<file path="src/rtl/ofdm_qam_mapper.sv">
// ofdm_qam_mapper
//   Packs the serial cipher bit stream into BPSK / QPSK / 16-QAM constellation
//   points. Each point leaves as one signed I/Q sample per subcarrier, tagged
//   with its subcarrier index and a frame-last marker. A flush request pads a
//   partial frame with zero bits up to the frame boundary.
//
// Parameters
//   BITS_PER_SYM   : bits per constellation point (1, 2 or 4)
//   NO_SUBCARRIERS : symbols per OFDM frame (>= 2)
//   IQ_WIDTH       : signed width of sym_i / sym_q (>= 4)
//
// Ports
//   ofdm_clk        : the only clock
//   resetn          : synchronous, active-low reset
//   ofdm_sdata_vld  : serial bit valid
//   ofdm_sdata_rdy  : serial bit ready (combinational from sym_rdy)
//   ofdm_sdata      : serial cipher bit, first bit of a symbol is its MSB
//   frame_flush     : single-cycle request to pad and close the current frame
//   sym_vld/sym_rdy : symbol handshake toward the IFFT stage
//   sym_i / sym_q   : signed in-phase / quadrature sample
//   sym_idx         : subcarrier index of the current symbol
//   sym_last        : high with the symbol at index NO_SUBCARRIERS-1
//   frame_cnt       : completed frames, wraps 65535 -> 0
module ofdm_qam_mapper #(
    parameter int BITS_PER_SYM   = 2,
    parameter int NO_SUBCARRIERS = 64,
    parameter int IQ_WIDTH       = 8
) (
    input  logic                              ofdm_clk,
    input  logic                              resetn,
    input  logic                              ofdm_sdata_vld,
    output logic                              ofdm_sdata_rdy,
    input  logic                              ofdm_sdata,
    input  logic                              frame_flush,
    output logic                              sym_vld,
    input  logic                              sym_rdy,
    output logic [IQ_WIDTH-1:0]               sym_i,
    output logic [IQ_WIDTH-1:0]               sym_q,
    output logic [$clog2(NO_SUBCARRIERS)-1:0] sym_idx,
    output logic                              sym_last,
    output logic [15:0]                       frame_cnt
);

    localparam int IDXW = $clog2(NO_SUBCARRIERS);
    localparam int CNTW = (BITS_PER_SYM > 1) ? $clog2(BITS_PER_SYM) : 1;

    localparam logic [IDXW-1:0] LAST_IDX = IDXW'(NO_SUBCARRIERS - 1);
    localparam logic [CNTW-1:0] LAST_BIT = CNTW'(BITS_PER_SYM - 1);

    localparam logic [IQ_WIDTH-1:0] POS_A  = IQ_WIDTH'(2 ** (IQ_WIDTH - 2));
    localparam logic [IQ_WIDTH-1:0] NEG_A  = IQ_WIDTH'(-(2 ** (IQ_WIDTH - 2)));
    localparam logic [IQ_WIDTH-1:0] POS_U  = IQ_WIDTH'(2 ** (IQ_WIDTH - 3));
    localparam logic [IQ_WIDTH-1:0] NEG_U  = IQ_WIDTH'(-(2 ** (IQ_WIDTH - 3)));
    localparam logic [IQ_WIDTH-1:0] POS_3U = IQ_WIDTH'(3 * 2 ** (IQ_WIDTH - 3));
    localparam logic [IQ_WIDTH-1:0] NEG_3U = IQ_WIDTH'(-(3 * 2 ** (IQ_WIDTH - 3)));

    generate
        if (BITS_PER_SYM != 1 && BITS_PER_SYM != 2 && BITS_PER_SYM != 4) begin : g_bad_bps
            $error("ofdm_qam_mapper: BITS_PER_SYM must be 1, 2 or 4");
        end
        if (NO_SUBCARRIERS < 2) begin : g_bad_nsc
            $error("ofdm_qam_mapper: NO_SUBCARRIERS must be >= 2");
        end
        if (IQ_WIDTH < 4) begin : g_bad_iqw
            $error("ofdm_qam_mapper: IQ_WIDTH must be >= 4");
        end
    endgenerate

    typedef enum logic {
        COLLECT = 1'b0,
        PAD     = 1'b1
    } state_t;

    state_t                    state, state_nxt;
    logic [BITS_PER_SYM-1:0]   acc, acc_nxt, acc_w, load_bits;
    logic [CNTW-1:0]           bit_cnt, bit_cnt_nxt;
    logic                      flush_pend, flush_nxt;
    logic                      rdy_en;
    logic [IDXW-1:0]           next_idx, next_idx_inc, idx_after;
    logic                      load;
    logic                      out_free;
    logic                      flush_req;

    // Gray-coded 16-QAM amplitude: 00 -3u, 01 -u, 11 +u, 10 +3u
    function automatic logic [IQ_WIDTH-1:0] qam16_level(input logic [1:0] b);
        case (b)
            2'b00:   qam16_level = NEG_3U;
            2'b01:   qam16_level = NEG_U;
            2'b11:   qam16_level = POS_U;
            default: qam16_level = POS_3U;
        endcase
    endfunction

    // Returns {I, Q}; bits are left-aligned so b[BITS_PER_SYM-1] is b0
    function automatic logic [2*IQ_WIDTH-1:0] map_iq(input logic [BITS_PER_SYM-1:0] b);
        logic [3:0] b4;
        b4 = '0;
        b4[3 -: BITS_PER_SYM] = b;
        if (BITS_PER_SYM == 1)
            map_iq = {(b4[3] ? NEG_A : POS_A), {IQ_WIDTH{1'b0}}};
        else if (BITS_PER_SYM == 2)
            map_iq = {(b4[3] ? NEG_A : POS_A), (b4[2] ? NEG_A : POS_A)};
        else
            map_iq = {qam16_level(b4[3:2]), qam16_level(b4[1:0])};
    endfunction

    assign out_free     = !sym_vld || sym_rdy;
    assign next_idx_inc = (next_idx == LAST_IDX) ? '0 : next_idx + 1'b1;

    always_comb begin
        state_nxt      = state;
        acc_nxt        = acc;
        acc_w          = acc;
        bit_cnt_nxt    = bit_cnt;
        flush_nxt      = flush_pend;
        load           = 1'b0;
        load_bits      = acc;
        ofdm_sdata_rdy = 1'b0;
        flush_req      = 1'b0;
        idx_after      = next_idx;

        case (state)
            COLLECT: begin
                ofdm_sdata_rdy = rdy_en && out_free;
                flush_req      = flush_pend || frame_flush;
                // Bits fill the accumulator MSB-first, so unfilled LSBs are
                // already zero when a partial symbol gets padded.
                if (ofdm_sdata_vld && ofdm_sdata_rdy) begin
                    for (int unsigned k = 0; k < BITS_PER_SYM; k++) begin
                        if (CNTW'(k) == bit_cnt)
                            acc_w[BITS_PER_SYM-1-k] = ofdm_sdata;
                    end
                    if (bit_cnt == LAST_BIT) begin
                        load        = 1'b1;
                        load_bits   = acc_w;
                        acc_nxt     = '0;
                        bit_cnt_nxt = '0;
                    end else begin
                        acc_nxt     = acc_w;
                        bit_cnt_nxt = bit_cnt + 1'b1;
                    end
                end
                if (load)
                    idx_after = next_idx_inc;
                if (flush_req) begin
                    // No empty frames: nothing buffered and sitting on a boundary
                    if (bit_cnt_nxt == '0 && idx_after == '0) begin
                        flush_nxt = 1'b0;
                    end else begin
                        flush_nxt = 1'b1;
                        state_nxt = PAD;
                    end
                end
            end
            PAD: begin
                if (out_free) begin
                    load        = 1'b1;
                    load_bits   = acc;
                    acc_nxt     = '0;
                    bit_cnt_nxt = '0;
                    if (next_idx == LAST_IDX) begin
                        state_nxt = COLLECT;
                        flush_nxt = 1'b0;
                    end
                end
            end
            default: state_nxt = COLLECT;
        endcase
    end

    always_ff @(posedge ofdm_clk) begin
        if (!resetn)
            state <= COLLECT;
        else
            state <= state_nxt;
    end

    always_ff @(posedge ofdm_clk) begin
        if (!resetn) begin
            acc        <= '0;
            bit_cnt    <= '0;
            flush_pend <= 1'b0;
            rdy_en     <= 1'b0;
            next_idx   <= '0;
            sym_vld    <= 1'b0;
            sym_i      <= '0;
            sym_q      <= '0;
            sym_idx    <= '0;
            sym_last   <= 1'b0;
            frame_cnt  <= '0;
        end else begin
            acc        <= acc_nxt;
            bit_cnt    <= bit_cnt_nxt;
            flush_pend <= flush_nxt;
            rdy_en     <= 1'b1;
            if (load) begin
                sym_vld        <= 1'b1;
                {sym_i, sym_q} <= map_iq(load_bits);
                sym_idx        <= next_idx;
                sym_last       <= (next_idx == LAST_IDX);
                next_idx       <= next_idx_inc;
            end else if (sym_rdy) begin
                sym_vld <= 1'b0;
            end
            if (sym_vld && sym_rdy && sym_last)
                frame_cnt <= frame_cnt + 16'd1;
        end
    end

endmodule

</file>
<file path="config.mk">
export PLATFORM = ihp-sg13g2
export DESIGN_NAME = ofdm_qam_mapper
export DESIGN_NICKNAME = d
export VERILOG_FILES = /design/src/rtl/ofdm_qam_mapper.sv
export SDC_FILE = /design/constraint.sdc
export NUM_CORES = 1
export LEC_CHECK = 0
export BUFFER_PORTS_ARGS = -buffer_cell sg13g2_buf_2
export CAP_MARGIN = 10
export CORE_ASPECT_RATIO = 0.9
export CORE_MARGIN = 30
export CORE_UTILIZATION = 49
export DETAILED_ROUTE_END_ITERATION = 16
export GPL_ROUTABILITY_DRIVEN = 0
export GPL_TIMING_DRIVEN = 0
export PLACE_DENSITY = 0.86
export SYNTH_ARGS = -nofsm -noshare
export SYNTH_HDL_FRONTEND = slang
export SYNTH_SLANG_ARGS = --single-unit
</file>
<file path="constraint.sdc">
create_clock -name ofdm_clk -period 1.19 [get_ports ofdm_clk]
set_clock_uncertainty 0.05 [all_clocks]
set_input_delay 0.0595 -clock ofdm_clk [delete_from_list [all_inputs] [get_ports ofdm_clk]]
set_output_delay 0.0595 -clock ofdm_clk [all_outputs]
set_load 0.1 [all_outputs]
</file>
Word-level counts from Yosys, hierarchy flattened
Cells that the tools add are included.
Cells by class
  reduce and logical (&&, ||, !) cells: 12
  add/sub/neg operators: 3
  equal/unequal tests: 5
  mux-type cells: 37
  bitwise logic cells: 2
Operators by type and width (number)
  two-way mux 1 bit: 21
  two-way mux 6 bit: 3
  adder 16 x 1 -> 16 bit, second input constant: 1
  two-way mux 8 bit: 2
  two-way mux 2 bit: 5
  case mux 1 bit (2 select lines): 4
  case mux 2 bit (2 select lines): 2
  adder 6 x 1 -> 6 bit, second input constant: 1
  == test 6 bit, second input constant: 1
  zero test 6 bit: 1
  logical AND 1 bit: 5
  != test 2 x 1 -> 1 bit, second input constant: 2
  != test 2 bit, second input constant: 2
  AND reduction 3 bit: 1
  logical OR 1 bit: 2
  inverter 1 bit: 2
  AND reduction 2 bit: 1
  nonzero test 2 bit: 1
  adder 1 bit, second input constant: 1
  zero test 1 bit: 1
Word-level totals
  bits in registers: 52
  input bits: 6

Logic depth before layout (Yosys ltp)
Gate-level depths: netlist of the first run.
  depth in word-level cells: 13
  mapped depth: 6
  gate-level depth less buffers: 4

Worst setup path after synthesis of the first run
No wires, ideal clock.
  path type: register -> register
  from: register frame_cnt[4]
  to: register frame_cnt[15]
  cell stages (with the launch flop): 5
  setup time: 118 ps
  path buffers: 0
  clock period less this slack: 1558 ps
  data arrival time: 1390 ps
  setup slack: -368 ps
  cells stage by stage: dfrbpq_1 nand4_1 nor4_2 nand3_1 mux2_1
Between the ends
  longest elaborated chain between the ends: 1
Ends and longest elaborated chain
  start, declared: RTL line 41  | output logic [15:0] frame_cnt
  start signal, assigned: RTL line 206  | frame_cnt <= frame_cnt + 16'd1;
  adder 16 x 1 -> 16 bit: RTL line 206
Every way passes these cells.
A chain may end at the register's enable or synchronous reset.

Worst setup path after layout of the first run
  from: register sym_vld
  to: register frame_cnt[15]
Between the ends
  longest elaborated chain between the ends: 2
Ends and longest elaborated chain
  start, declared: RTL line 35  | output logic sym_vld,
  start signal, assigned: RTL line 185  | sym_vld <= 1'b0;
  start signal, assigned: RTL line 197  | sym_vld <= 1'b1;
  start signal, assigned: RTL line 203  | sym_vld <= 1'b0;
  logical AND 1 bit (2 in a row): RTL line 205  | if (sym_vld && sym_rdy && sym_last)
Every way passes these cells.

==> impl_metrics.ini, run 1 <==
[outcome]
status = completed

[critical_path]
worst-r2r-cell-count = 5
worst-path-stages = 5
critPathSlowestCell = dfrbpq_2
crit_required_ns = 1.25
worst-path-buf-inv = 1
r2r_end = frame_cnt[15]
reg2reg_from = sym_vld
critPathLaunch = sym_vld
crit_family = simple AND/OR/NAND/NOR gates
critical_path.cell_chain = nand4_1 > buf_2 > nor4_2 > nand3_1 > mux2_1
max_stage_delay_ns = 0.21
cp_max_fo = 5
worstSetupStartpointType = register
rrSetupSlack_ns = 0.06
cp.arrival_ns = 1.19
critPathCapture = frame_cnt[15]
endpoint_kind = register
critical_path_class = register to register

[route]
drt_iter0_drc = 116
via_count = 1619
post_drt_via_cell_ratio = 4.95
drc_errors = 0
drt-total-wl_um = 7300
ant_nets = 0
first_pass_iters = 4
wl_per_cell_um = 22.3

[final_layout]
fillers = 360
drive_gt1_share_pct = 25.1
syn2layout_area_growth_pct = 32.8
nets = 328
fin_area_um2 = 4650
multi_input_area_um2 = 1430
antennaDiodeCount = 0
final_cell_mix = 39 x buf_2, 39 x tiehi, 34 x buf_1
seq_area_um2 = 1940

[logic_synthesis]
yosysTopAreaCell = dfrbpq_1
ys_seq_area_share_pct = 54.5
syn_avg_cell_area_um2 = 16.8
syn_inst = 209
synth.distinct_cells = 29
synth-seq-cells = 39
synth.yosys.warnings = 1
yosysTopAreaCellShare_pct = 54.5
syn-cell-area_um2 = 3500
synthTopCellsByArea = dfrbpq_1 55%, xnor2_1 5.8%, nor2_1 4.8%

[sta]
rsz0062_at_grt = true
drv_fanout = 0
report.final.setup_viol = 0
min_period_over_period_pct = 94.8
maxSlewViolCount = 0
relSlewSlack_pct = 90.8
hold_violations = 0
min_period_ns = 1.13
tightest_slew_ns = 0.230
timing.fmax_mhz = 886

[place]
portBuffers = 34
dpl_cell_area_um2 = 4310
dp_hpwl_um = 5730

[floorplan]
initial_core_util_pct = 49.7
core_region_area_um2 = 7050
rows = 21
num_tap_cells = 0
dieHeight_um = 140
io_pins = 47
die_area_um2 = 20900
die-width_um = 149

[grt]
grt_pass1_wl_um = 11300
gr-total-overflow = 0
antenna_found_initial = 0
grt_usage_pct = 4.89
grt_pass1_vias = 1678
grt_max_degree = 9

[hold_path]
min-delay-start = resetn
hold_path.class = primary input to register

[clock_tree]
clock_latency_ns = 0.22
cts_root_buf = buf_4
clockBufferDepth = 2
tritoncts = done
cts.clk_slew.worst_paths_ns = 0.04
cts_made_buffers = 9
ctsHtreeMaxLevel = 3
cts_sinks = 39

[power]
leakagePower_nw = 170
fin_total_pwr_w = 0.00309
power.density_nw_per_um2 = 663
ir_drop_mv = 5.02

[job]
drv_cap = 0
## sequential cells by signal, summed over array words and instances, names as in the netlist
name,cells
acc,2
flush_pend,1
sym_i,1
bit_cnt,1
state,1
sym_last,1
sym_idx,6
frame_cnt,16
sym_q,2
sym_vld,1
next_idx,6
rdy_en,1
## cells by family after synthesis
| group | share of synthesized area [%] |
|---|---|
| mux | 2.59 |
| xor+xnor | 6.21 |
| buf+inv | 6.06 |
| simple gates | 22.7 |
| flops | 54.5 |
| compound gates | 7.51 |
| other cells | 0.414 |
## where the power goes
part | internal [W] | switching, W
logic | 0.000171 | 0.000375
registers | 0.00186 | 0.0000452
clock network | 0.000336 | 0.000298
total | 0.00237 | 0.000718
## routing by layer
layer | up-vias | wire (um) | track usage, %
Metal4 | 0 | 179 | 0.151
Metal5 | - | 0 | 0
Metal1 | 903 | - | -
Metal3 | 39 | 2840 | 6.94
Metal2 | 677 | 4280 | 13.1
## stage by stage
stage	instances	setup WS (ns)	setup TNS [ns]	utilization (%)	hold WS (ns)
2_1_floorplan	258	-0.107	-0.364	-	0.0417
3_3_place_gp	292	-0.0399	-0.0399	60.3	0.177
3_5_place_dp	301	-0.235	-2.34	61.2	0.223
4_1_cts	322	0.000942	0	64.7	0.0571
5_1_grt	327	-0.0228	-0.0380	66.0	0.0587
6_report	327	0.0617	0	66.0	0.0661
## worst min-delay path: cells and delay by family
| kind | cells | cell delay, ns |
|---|---|---|
| and+or+nand+nor | 1 | 0.07 |
| muxes | 1 | 0.10 |
| buffers and inverters | 1 | 0.07 |
## worst min path at each step
stage | slack, ns | to | cells past startpoint
detailed placement | 0.22 | acc[0] | 1
floorplan | 0.04 | rdy_en | 0
global route | 0.06 | frame_cnt[15] | 3
global placement | 0.18 | rdy_en | 1
finish | 0.07 | frame_cnt[15] | 3
CTS | 0.06 | frame_cnt[15] | 3
## synthesized netlist by cell type
| cell | number |
|---|---|
| a21o_1 | 3 |
| xnor2_1 | 14 |
| nand2b_1 | 3 |
| o21ai_1 | 4 |
| nor2_1 | 23 |
| and3_1 | 3 |
| nand4_1 | 5 |
| tielo | 1 |
| or4_1 | 1 |
| xor2_1 | 1 |
| nand2_1 | 22 |
| nor2b_1 | 3 |
| nor4_2 | 1 |
| nor3_1 | 7 |
| a21oi_1 | 16 |
| dfrbpq_1 | 39 |
| nor4_1 | 6 |
| and2_1 | 5 |
| or3_1 | 2 |
| nand3b_1 | 1 |
| a221oi_1 | 2 |
| buf_1 | 19 |
| inv_1 | 12 |
| buf_2 | 1 |
| a21oi_2 | 1 |
| mux2_1 | 5 |
| or2_1 | 1 |
| nand3_1 | 7 |
| tiehi | 1 |
## final cells by class
class / count / area share, %
Clock inverter: 1 / 0.117
Sequential cell: 39 / 41.7
Timing Repair Buffer: 53 / 10.7
Tie cell: 51 / 7.96
Clock buffer: 15 / 3.74
Inverter: 12 / 1.44
Buffer: 20 / 3.55
Multi-Input combinational cell: 136 / 30.8
## timing repair
item	CTS	global route
hold buffers	0	0
endpoints found under the setup margin	20	16
setup buffers	5	5
resized for setup	8	8
pin swaps	3	7
Note: power is estimated with default switching activity, not from simulation.
==> inputs of run 2 (changes only) <==
- ABC_AREA: not set -> 1
- CORE_UTILIZATION: 49 -> 48
- REMOVE_ABC_BUFFERS: not set -> 1
==> run 2 against run 1 <==
Effect of this change:
- the run now ends with setup timing unresolved
- via count up 7.8%
- fmax decreased by 19%
- critical path type unchanged
- count of clock-buffer cells in the layout decreased by 6
- area after synthesis decreased by 3.8%
- global-route usage down 0.11 points
- combinational power barely moved
==> impl_metrics.ini, run 2 <==
[hold_path]
hold_path.class = primary input to register
min_to = sym_vld
hold_depth = 4
min-delay-start = sym_rdy

[job]
drv_cap = 0

[clock_tree]
clock_latency_ns = 0.23
cts_made_buffers = 9
tritoncts = done
cts_sinks = 39
cts_root_buf = buf_4
cts.clk_slew.worst_paths_ns = 0.04
ctsHtreeMaxLevel = 3
clockBufferDepth = 2

[place]
dp_hpwl_um = 5350
portBuffers = 34
place_ws_ns = -0.401

[final_layout]
fin_util_pct = 68.5
largest_registers = frame_cnt x16, next_idx x6, sym_idx x6
largest_register = frame_cnt
largest_reg_flops = 16
drive_gt1_share_pct = 29.1
final_cell_mix = 39 x tiehi, 39 x buf_2, 36 x buf_1
nets = 347
syn2layout_area_growth_pct = 34.9
antennaDiodeCount = 0

[critical_path]
critical_path.cell_chain = nand2_2 > nor3_2 > nand4_1 > nor3_2 > nand4_1 > nor3_2 > buf_1 > inv_2 > a21oi_2
critical_path_class = register to register
crit_required_ns = 1.24
crit_family = simple AND/OR/NAND/NOR gates
worst-path-stages = 9
worst_path_most_repeated_cell = nor3_2
rrSetupSlack_ns = -0.21
worst-r2r-cell-count = 9
critPathLaunch = frame_cnt[1]
r2r_end = frame_cnt[14]
cp_max_fo = 3
worst-path-buf-inv = 2
critPathSlowestCell = dfrbpq_2
max_stage_delay_ns = 0.19
worstSetupStartpointType = register
endpoint_kind = register
reg2reg_from = frame_cnt[1]
cp.arrival_ns = 1.45

[route]
drt-total-wl_um = 7560
via_count = 1746
post_drt_via_cell_ratio = 5.14
drt_iter0_drc = 122
wl_per_cell_um = 22.2
drc_errors = 0
ant_nets = 0
first_pass_iters = 4

[sta]
maxSlewViolCount = 0
tns_ns = -1.24
hold_violations = 0
min_period_over_period_pct = 118
hold_ws_ns = 0.0740
relSlewSlack_pct = 91.1
min_period_ns = 1.40
tightest_slew_ns = 0.222
drv_fanout = 0
rsz0062_at_grt = true
timing.fmax_mhz = 714
report.final.setup_viol = 7
layout_setup_ws_ns = -0.211

[floorplan]
core_region_area_um2 = 6640
initial_core_util_pct = 50.8
die_area_um2 = 20700
num_tap_cells = 0
rows = 20
die-width_um = 148
dieHeight_um = 140
io_pins = 47

[logic_synthesis]
synth_common_cells = 39 x dfrbpq_1, 36 x inv_1, 32 x nor2_1
synth.yosys.warnings = 1
syn_inst = 221
synth-seq-cells = 39
syn_avg_cell_area_um2 = 15.3
syn-cell-area_um2 = 3370
yosysMostFrequentCell = dfrbpq_1
ys_seq_area_share_pct = 56.7
synth-main-ff-cell = dfrbpq_1
yosysTopAreaCell = dfrbpq_1
yosysTopAreaCellShare_pct = 56.7
synth.distinct_cells = 23
synthTopCellsByArea = dfrbpq_1 57%, nor2_1 6.9%, inv_1 5.8%

[power]
ir_drop_mv = 6.30
leakagePower_nw = 158
power.density_nw_per_um2 = 662
fin_total_pwr_w = 0.00301

[grt]
antenna_found_initial = 0
grt_max_degree = 9
gr-total-overflow = 0
grt_usage_pct = 4.77
grt_pass1_wl_um = 10800
grt_pass1_vias = 1737

[outcome]
status = complete, but fails checks
failed_checks = setup timing
-- run 2: repair_timing --
action,4_1_cts,5_1_grt
setup endpoints to repair,23,22
pin swaps,7,15
resized for setup,21,29
hold buffers,1,0
setup buffers,22,18
hold endpoints to repair,2,0
-- run 2: worst max-delay path by stage --
stage | to | slack, ns
2_1_floorplan | frame_cnt[15] | -0.53
3_3_place_gp | next_idx[5] | -0.30
3_5_place_dp | next_idx[2] | -0.40
4_1_cts | frame_cnt[15] | -0.13
5_1_grt | frame_cnt[15] | -0.28
6_report | frame_cnt[14] | -0.21
-- run 2: routing by layer --
metal | routed length [um] | GRT usage [%] | part of all wire [%] | vias to the layer above
Metal1 | - | - | - | 915
Metal2 | 4200 | 12.5 | 56 | 778
Metal3 | 3020 | 7.00 | 40 | 53
Metal4 | 343 | 0.238 | 4.5 | 0
Metal5 | 0 | 0 | 0 | -
-- run 2: worst reg2reg max path: stages, from the launching register on --
cell and delay [ns]:
dfrbpq_2 0.19, nand2_2 0.06, nor3_2 0.10, nand4_1 0.18, nor3_2 0.13, nand4_1 0.18, nor3_2 0.17, buf_1 0.12
inv_2 0.04, a21oi_2 0.06
-- run 2: metrics by stage --
stage / area (um^2) / std cells
6_report: 4550 / 340
4_1_cts: 4330 / 327
2_1_floorplan: 3600 / 253
3_3_place_gp: 3910 / 287
5_1_grt: 4550 / 340
3_5_place_dp: 3980 / 296
-- run 2: kinds of logic (layout without fill, tap and decap cells) --
kind of cell / Yosys count / in the layout / synth area share, %
simple gates: 99 / 99 / 25.7
compound gates: 28 / 28 / 7.69
flops: 39 / 39 / 56.7
buf+inv: 53 / 123 / 9.47
other cells: 2 / 51 / 0.431
-- run 2: final cells by class --
cell class | count | area, um^2
Fill cell | 312 | 2090
Sequential cell | 39 | 1920
Multi-Input combinational cell | 127 | 1250
Timing Repair Buffer | 77 | 655
Tie cell | 51 | 370
Inverter | 36 | 218
Clock buffer | 9 | 131
Clock inverter | 1 | 5.44
-- run 2: where the power goes --
part           total, W  switching (W)  internal [W]
sequential      0.00190      0.0000264       0.00187
combinational  0.000544       0.000430      0.000113
clock          0.000564       0.000285      0.000279
==> inputs of run 3 (changes only) <==
- ABC_AREA: 1 -> 0
- CORE_UTILIZATION: 48 -> 49
==> run 3 against run 2 <==
Effect of this change:
- the flow still finishes with violations (setup timing)
- worst setup slack improved by 0.20 ns
- register-to-register slack improved by 0.20 ns
- critical path type unchanged
- die area increased by 1.1%
- critical path depth decreased by 2
- global-route usage decreased by 0.21 points
- first-iteration DRC count decreased by 16%
- via count decreased by 8.5%
- routed wire length decreased by 7.5%
- final area decreased by 1.5%
- total power decreased by 2.1%
- non-clock buffer count decreased by 12
- sequential power about the same
==> impl_metrics.ini, run 3 (synthesis results as in run 1) <==
[critical_path]
critical_path_class = register to register
reg2reg_from = sym_vld
r2r_end = frame_cnt[9]
worst_path_most_repeated_cell = buf_1
max_stage_delay_ns = 0.21
worst-path-buf-inv = 3
critPathCapture = frame_cnt[9]
crit_family = simple AND/OR/NAND/NOR gates
critPathLaunch = sym_vld
rrSetupSlack_ns = -0.01
cp_max_fo = 5
worst-r2r-cell-count = 7
cp.arrival_ns = 1.26
endpoint_kind = register
critPathSlowestCell = dfrbpq_2
worst-path-stages = 7
crit_required_ns = 1.25
worstSetupStartpointType = register
critical_path.cell_chain = nand4_1 > buf_1 > buf_1 > buf_1 > nor4_1 > xnor2_1 > nor2_1

[route]
wl_per_cell_um = 22.3
drt_iter0_drc = 102
via_count = 1598
post_drt_via_cell_ratio = 5.11
ant_nets = 0
drt-total-wl_um = 6990
metal4_length_um = 84
dr_wl_metal3_um = 2910
drc_errors = 0
wl_metal2_um = 3990
first_pass_iters = 4

[sta]
rsz0062_at_grt = true
layout_setup_ws_ns = -0.0137
tightest_slew_ns = 0.228
min_period_ns = 1.20
relSlewSlack_pct = 90.9
tns_ns = -0.0137
min_period_over_period_pct = 101
maxSlewViolCount = 0
timing.fmax_mhz = 831
report.final.setup_viol = 1
drv_fanout = 0
hold_violations = 0

[power]
power.density_nw_per_um2 = 658
leakagePower_nw = 182
ir_drop_mv = 5.00

[final_layout]
multi_input_area_um2 = 1420
final_cell_count_no_fill = 313
largest_reg_flops = 16
syn2layout_area_growth_pct = 27.9
nets = 320
largest_registers = frame_cnt x16, next_idx x6, sym_idx x6
largest_register = frame_cnt
seq_area_um2 = 1920
final_cell_mix = 39 x tiehi, 37 x buf_2, 32 x dfrbpq_1
layout_commonest_cell = tiehi
fillers = 355
antennaDiodeCount = 0
drive_gt1_share_pct = 20.4

[clock_tree]
cts_made_buffers = 9
ctsHtreeMaxLevel = 3
cts_sinks = 39
clock_latency_ns = 0.22
tritoncts = done
clockBufferDepth = 2
cts_root_buf = buf_4
cts.clk_slew.worst_paths_ns = 0.04

[grt]
grt_pass1_vias = 1656
antenna_found_initial = 0
gr-total-overflow = 0
grt_max_degree = 9
grt_pass1_wl_um = 10600
grt_usage_pct = 4.57

[job]
drv_cap = 0

[place]
dpl.cell_count = 286
portBuffers = 34
dp_hpwl_um = 5330

[floorplan]
rows = 21
die-width_um = 149
io_pins = 47
core_region_area_um2 = 7050
dieHeight_um = 140
initial_core_util_pct = 49.7
num_tap_cells = 0
die_area_um2 = 20900

[hold_path]
hold_path.class = primary input to register
min-delay-start = sym_rdy

[outcome]
status = complete, but fails checks
failed_checks = setup timing
==> run 3: stage by stage <==
stage                     setup slack [ns]  util, %  cell area, um^2  hold slack (ns)  power [W]
final                              -0.0137     63.6             4480           0.0684    0.00295
after global routing               -0.0612     63.6             4480           0.0632    0.00305
after CTS                          0.00419     61.6             4340           0.0585    0.00295
after detailed placement            -0.150     58.5             4120            0.114    0.00238
after global placement              -0.438     57.0             4020            0.182    0.00235
after floorplan                     -0.591        -             3710           0.0417    0.00226
==> run 3: power breakdown <==
part / internal [W] / switching (W)
registers: 0.00186 / 0.0000435
clock network: 0.000279 / 0.000283
logic: 0.000128 / 0.000355
==> run 3: timing repair <==
item                                    4_1_cts  5_1_grt
endpoints found under the setup margin       14       15
hold endpoints to repair                      1        0
hold buffers                                  1        0
setup buffers                                 7       10
pin swaps                                     2        9
resized for setup                             5       13
==> run 3: layer usage <==
metal	global-route usage (%)	share of wire (%)
Metal4	0	1.2
Metal2	12.1	57
Metal5	0	0.10
Metal3	6.77	42
==> run 3: worst min-delay path by stage <==
stage / end / slack, ns / cells after the start
finish: frame_cnt[0] / 0.07 / 4
global placement: rdy_en / 0.18 / 1
global route: frame_cnt[0] / 0.06 / 4
detailed placement: rdy_en / 0.11 / 1
floorplan: rdy_en / 0.04 / 0
CTS: frame_cnt[0] / 0.06 / 4
==> run 3: area by class of cell <==
type	count	share of cell area, %
repair buffers	65	12.6
tie cells	51	8.26
flip-flops and latches	39	42.9
clock buffers	9	2.92
clock inverters	1	0.122
inverters	12	1.46
multi-input cells	136	31.8
==> run 3: worst register-to-register path: stages (launching register included) <==
cell and delay (ns):
dfrbpq_2 0.21, nand4_1 0.17, buf_1 0.11, buf_1 0.07
buf_1 0.12, nor4_1 0.19, xnor2_1 0.13, nor2_1 0.04
